$ cat src/rtl/fwd_ctrl_unit_pkg.sv
// Shared processor package: operand-select encodings for the shifter and the
// ALU-side forwarding paths, plus small helpers used by the forwarding control.
package fwd_ctrl_unit_pkg;

    typedef enum logic [1:0] {
        FWD_SHIFT = 2'b00,
        FWD_DATA1 = 2'b01,
        FWD_REGF  = 2'b10
    } fwd_sel_e;

    typedef enum logic {
        RES_SHIFT = 1'b0,
        RES_DATA1 = 1'b1
    } res_sel_e;

    // Pick the operand source for a consumer given the producer's result source.
    function automatic fwd_sel_e fwd_select(input logic match, input res_sel_e sel);
        if (!match) begin
            return FWD_REGF;
        end
        return (sel == RES_DATA1) ? FWD_DATA1 : FWD_SHIFT;
    endfunction

    function automatic logic is_forwarded(input fwd_sel_e sel);
        return sel != FWD_REGF;
    endfunction

endpackage

$ cat src/rtl/fwd_ctrl_unit_sat_counter.sv
// Saturating up-counter: advances on inc and sticks at all-ones.
module sat_counter #(
    parameter int W = 8
) (
    input  logic         clk,
    input  logic         rst,
    input  logic         inc,
    output logic [W-1:0] count
);

    localparam logic [W-1:0] CNT_MAX = '1;
    localparam logic [W-1:0] CNT_ONE = W'(1);

    always_ff @(posedge clk or posedge rst) begin
        if (rst) begin
            count <= '0;
        end else if (inc && (count != CNT_MAX)) begin
            count <= count + CNT_ONE;
        end
    end

endmodule

$ cat src/rtl/fwd_ctrl_unit.sv
// Forwarding control for the shifter operand: tracks the instruction in EX and
// registers the operand select for the instruction issuing from ID.
module fwd_ctrl_unit
    import fwd_ctrl_unit_pkg::*;
#(
    parameter int REG_AW = 3,
    parameter int CNT_W  = 8
) (
    input  logic              clk,
    input  logic              rst,
    input  logic              id_valid,
    input  logic [REG_AW-1:0] id_src_reg,
    input  logic [REG_AW-1:0] id_dst_reg,
    input  logic              id_wr_en,
    input  logic              id_res_sel,
    input  logic              stall,
    input  logic              flush,
    output logic [1:0]        fwd_ctrl,
    output logic [CNT_W-1:0]  fwd_cnt,
    output logic              ex_hazard
);

    logic              ex_valid;
    logic [REG_AW-1:0] ex_dst;
    logic              ex_wr;
    res_sel_e          ex_sel;

    fwd_sel_e          fwd_q;
    fwd_sel_e          fwd_d;
    logic              match;
    logic              advance;
    logic              cnt_inc;

    assign match   = id_valid & ex_valid & ex_wr & (id_src_reg == ex_dst);
    assign fwd_d   = fwd_select(match, ex_sel);
    assign advance = ~stall & ~flush;
    assign cnt_inc = advance & is_forwarded(fwd_d);

    // NOTE: non-blocking updates mean the compare always sees the older EX
    // instruction, so a self-dependent ID instruction never matches itself.
    always_ff @(posedge clk or posedge rst) begin
        if (rst) begin
            fwd_q     <= FWD_REGF;
            ex_hazard <= 1'b0;
            ex_valid  <= 1'b0;
            ex_dst    <= '0;
            ex_wr     <= 1'b0;
            ex_sel    <= RES_SHIFT;
        end else if (flush) begin
            fwd_q     <= FWD_REGF;
            ex_hazard <= 1'b0;
            ex_valid  <= 1'b0;
        end else if (!stall) begin
            fwd_q     <= fwd_d;
            ex_hazard <= is_forwarded(fwd_d);
            ex_valid  <= id_valid;
            ex_dst    <= id_dst_reg;
            ex_wr     <= id_wr_en;
            ex_sel    <= res_sel_e'(id_res_sel);
        end
    end

    assign fwd_ctrl = fwd_q;

    sat_counter #(
        .W(CNT_W)
    ) u_fwd_cnt (
        .clk  (clk),
        .rst  (rst),
        .inc  (cnt_inc),
        .count(fwd_cnt)
    );

endmodule
$ cat config.mk
export PLATFORM = ihp-sg13g2
export DESIGN_NAME = fwd_ctrl_unit
export DESIGN_NICKNAME = d
export VERILOG_FILES = /design/src/rtl/fwd_ctrl_unit_pkg.sv /design/src/rtl/fwd_ctrl_unit_sat_counter.sv /design/src/rtl/fwd_ctrl_unit.sv
export SDC_FILE = /design/constraint.sdc
export NUM_CORES = 1
export LEC_CHECK = 0
export ABC_AREA = 1
export BUFFER_PORTS_ARGS = -buffer_cell sg13g2_buf_2
export CORE_AREA = 18 18 81 84
export DETAILED_ROUTE_END_ITERATION = 10
export DIE_AREA = 0 0 99 102
export GPL_TIMING_DRIVEN = 0
export SETUP_SLACK_MARGIN = 0.4
export SKIP_LAST_GASP = 1
export SLEW_MARGIN = 20
export SYNTH_ARGS = -nofsm -noshare
export SYNTH_HDL_FRONTEND = slang
export SYNTH_SLANG_ARGS = --single-unit
$ cat constraint.sdc
create_clock -name clk -period 3.1 [get_ports clk]
set_input_delay 0.62 -clock clk [delete_from_list [all_inputs] [get_ports clk]]
set_output_delay 0.62 -clock clk [all_outputs]
set_load 0.005 [all_outputs]
# Word level (Yosys, flattened, before mapping)
# Index checks and enable logic that the tools add are counted.
# word_totals
wordCells,29
regBits,17
inputBits,13
out_inout_bits,11
# classes
n_mux,8
n_reduce_logical,2
bitwise,7
eq_ne,4
addsub,1
# op_table
op,count
$add 8x1->8 const B,1
$ne 8x8->1 const B,1
$mux 2,3
$and 1x1->1,5
$mux 1,5
$eq 3x3->1,1
$ne 2x1->1 const B,1
$ne 2x2->1 const B,1
$not 1->1,2
$reduce_and 2->1,1
$logic_and 1x1->1,1

# Longest topological paths before layout
# logic_depth
ltp_word,7
mapped_depth,8
mapped_depth_nobuf,8

# Cells and area by module
# A second synthesis with hierarchy kept.
# unflattened
hier_cells,94
hier_area_um2,1542.2
# by_module_without_submodules
mod,n_inst,area_per_inst_um2,cells_per_inst,seq_area_each_um2
sat_counter,1,778.4,54,391.9
fwd_ctrl_unit,1,763.9,40,440.9

# Least setup slack after synthesis
# OpenSTA, ideal clock, no wires.
# synth_path
kind,input to register
start,input port flush
end,register u_fwd_cnt.count[0]
path_buffers,1
t_arrival_ns,1.279
slack_ns,1.702
path_stages,8
path_cell_list,nor2_2 > nand2_1 > nor2_1 > nand2b_1 > nor2b_2 > buf_8 > nand3_1 > nand2_1
# synth_via
elab_chain_cells,4
# synth_rtl
item,line,rtl
from (decl),fwd_ctrl_unit.sv:17,"input logic flush,"
$not 1->1 (no line),n/a,
$and 1x1->1,fwd_ctrl_unit.sv:36,assign advance = ~stall & ~flush;
$and 1x1->1,fwd_ctrl_unit.sv:37,assign cnt_inc = advance & is_forwarded(fwd_d);
$logic_and 1x1->1,fwd_ctrl_unit_sat_counter.sv:17,end else if (inc && (count != CNT_MAX)) begin
to (signal assigned),fwd_ctrl_unit_sat_counter.sv:18,count <= count + CNT_ONE;
to (decl),fwd_ctrl_unit_sat_counter.sv:8,output logic [W-1:0] count
# No other way between the ends.
# A chain may end at the register's enable or synchronous reset.

# Worst setup path after layout
# layout_path
start,input port flush
end,register u_fwd_cnt.count[1]
# The elaborated chain is that of the path after synthesis.

==> impl_metrics.env <==
export IMPL_run_status="finished, final reports clean"
export IMPL_tap_cells=0
export IMPL_layout_setup_ws_ns=1.526
export IMPL_synth_top_area_frac=0.5458
export IMPL_netlist_instances=90
export IMPL_fin_crit_ns=1.574
export IMPL_crit_type="input port to flop"
export IMPL_ys_types=21
export IMPL_pwr_share_clk=0.202
export IMPL_die_area_um2=10100
export IMPL_synth_nets=103
export IMPL_gr_total_overflow=0
export IMPL_drc=0
export IMPL_synth_commonest_cells="nand2_1, dfrbpq_1, inv_1"
export IMPL_grt_total_usage=0.04151
export IMPL_setup_viol_count_final=0
export IMPL_fin_nets=136
export IMPL_finalCritPeriodShare=0.5077
export IMPL_antennaDiodeCount=0
export IMPL_start_util=0.3805
export IMPL_gp_congestion=0.5106
export IMPL_die_w_um=99
export IMPL_clock_sinks=17
export IMPL_yosysSeqAreaShare=0.5458
export IMPL_cts_tree="built"
export IMPL_synth_area_per_cell_um2=16.95
export IMPL_postRouteAntennaNets=0
export IMPL_dp_hpwl_um=2130
export IMPL_grt_max_degree=9
export IMPL_cts_setup_buffers=0
export IMPL_postCtsHoldBufs=0
export IMPL_powerDensity_nw_per_um2=234.1
export IMPL_leakagePower_nw=141.9
export IMPL_critPathArrivalTime_ns=1.65
export IMPL_tightest_slew_ns=0.3281
export IMPL_clk_latency_ns=0.19
export IMPL_finalPower_uw=425.6
export IMPL_antenna_found_initial=0
export IMPL_crit_path_end_kind="flop"
export IMPL_yosys_area_top_type="dfrbpq_1"
export IMPL_p_comb_frac=0.067
export IMPL_dr_pass1_iters=4
export IMPL_dieHeight_um=102
export IMPL_slew_headroom=0.8691
export IMPL_fmax_ghz=0.6354
export IMPL_cts_htree_levels=2
export IMPL_syn_area_um2=1526
export IMPL_vias=623
export IMPL_syn_to_final_growth_pct=19.14
export IMPL_grt_pass1_vias=711
export IMPL_synth_main_ff_cell="dfrbpq_1"
export IMPL_drv_fanout=0
export IMPL_pre_cts_ws_ns=1.305
export IMPL_rows=17
export IMPL_skew_ns=0.005427
export IMPL_cts_root_buffer_cell="buf_2"
export IMPL_switching_power_uw=67.41
export IMPL_io_pins=24
export IMPL_drtIter0Drc=10
export IMPL_pwr_share_seq=0.732
export IMPL_core_um2=4010
export IMPL_wl_per_cell_um=21.18
export IMPL_required_ns=3.17
export IMPL_switching_share=0.1584
export IMPL_grt_pass1_wl_um=4420
export IMPL_min_path_type="flop to flop"
export IMPL_clk_pin_slew_worst_paths_ns=0.06
export IMPL_timing_setup_tns_ns=0
export IMPL_yosys_warnings=1
export IMPL_cts_resized=0
export IMPL_totalWireLength_um=2626
export IMPL_crit_fanout=8
export IMPL_rsz0062_at_grt="false"
export IMPL_rr_worst_depth=6
export IMPL_slew_viol_final=0
export IMPL_cap_violations=0
export IMPL_ir_worst_vdd_mv=2.818
export IMPL_hold_depth=2
export IMPL_viasPerCell=5.024
export IMPL_p_int_uw=358.1
export IMPL_cts_buffer_depth=2
export IMPL_drive_above_1_share=0.2742
export IMPL_start_kind="input port"
export IMPL_ys_seq_elements=17
export IMPL_yosysMostFrequentCell="nand2_1"
export IMPL_numCtsBuffers=5
export IMPL_hold_viol_final=0
export IMPL_io_buffers=23
export IMPL_synth_area_leaders="dfrbpq_1, nand2_1, mux2_1"
critical path, stage by stage:
cell,delay (ns)
buf_2,0.07
nor2_2,0.14
nand2_1,0.13
nor2_1,0.08
nand2b_1,0.08
nor2b_2,0.10
buf_8,0.10
buf_1,0.16
nand3_1,0.13
nand2_1,0.05
layer usage:
layer | part of all wire | wire length (µm) | GRT usage | vias up
Metal1 | - | - | - | 367
Metal2 | 0.53 | 1390 | 0.09779 | 251
Metal3 | 0.46 | 1210 | 0.07061 | 5
Metal4 | 0.0095 | 25 | 0 | 0
Metal5 | 0 | 0 | 0 | -
registers in the layout, indices dropped and copies added (netlist names):
register and flops:
ex_dst 3, ex_hazard 1, ex_sel 1, ex_valid 1, ex_wr 1, fwd_ctrl 2, u_fwd_cnt.count 8
metrics by stage:
stage	std cells	hold slack, ns	instance area, µm²	util
4_1_cts	124	0.3097	1818	0.4534
5_1_grt	124	0.3205	1818	0.4534
2_1_floorplan	90	0.2665	1526	-
6_report	124	0.3033	1818	0.4534
3_5_place_dp	116	0.2878	1756	0.4380
3_3_place_gp	113	0.2887	1735	0.4326
path summary, 6_finish.rpt:
path	start	end	slack, ns
min in group asynchronous	rst	u_fwd_cnt.count[4]	0.69
max in group asynchronous	rst	ex_dst[1]	1.84
setup / recovery	flush	u_fwd_cnt.count[1]	1.53
setup reg to reg	u_fwd_cnt.count[0]	u_fwd_cnt.count[1]	1.93
hold reg to reg	u_fwd_cnt.count[3]	u_fwd_cnt.count[3]	0.30
hold / removal	u_fwd_cnt.count[3]	u_fwd_cnt.count[3]	0.30
power by group through the flow:
stage / Sequential, mW / Combinational, mW / Clock (mW)
after floorplan: 0.315 / 0.0185 / 0
after global placement: 0.316 / 0.0268 / 0
after detailed placement: 0.316 / 0.0288 / 0
after CTS: 0.312 / 0.0289 / 0.0879
after global routing: 0.312 / 0.0315 / 0.0979
final: 0.311 / 0.0284 / 0.0858
layout by cell type, fill, tap and decap left out, types with 2 or more instances in the layout:
master / netlist / layout
a21o_1: 2 / 2
buf_1: 0 / 3
buf_2: 0 / 28
dfrbpq_1: 17 / 17
inv_1: 12 / 15
mux2_1: 5 / 5
nand2_1: 20 / 20
nand2_2: 2 / 2
nand3_1: 7 / 7
nor2_1: 6 / 6
o21ai_1: 3 / 3
xor2_1: 5 / 5
kinds of logic (layout without fill, tap and decap cells):
| group | after synthesis | count (layout) | share of synthesized area |
|---|---|---|---|
| compound gates | 6 | 6 | 0.04043 |
| mux | 5 | 5 | 0.05945 |
| buf+inv | 13 | 47 | 0.05826 |
| flops | 17 | 17 | 0.5458 |
| simple gates | 43 | 43 | 0.2390 |
| xor+xnor | 6 | 6 | 0.05707 |
area by class of cell:
type,count,area (µm²)
Buffer,1,23.59
Inverter,12,65.32
Clock inverter,3,16.33
Sequential cell,17,832.8
Clock buffer,5,45.36
Fill cell,254,2192
Multi-Input combinational cell,60,604.2
Timing Repair Buffer,26,230.4
Note: power is estimated with default switching activity, not from simulation.
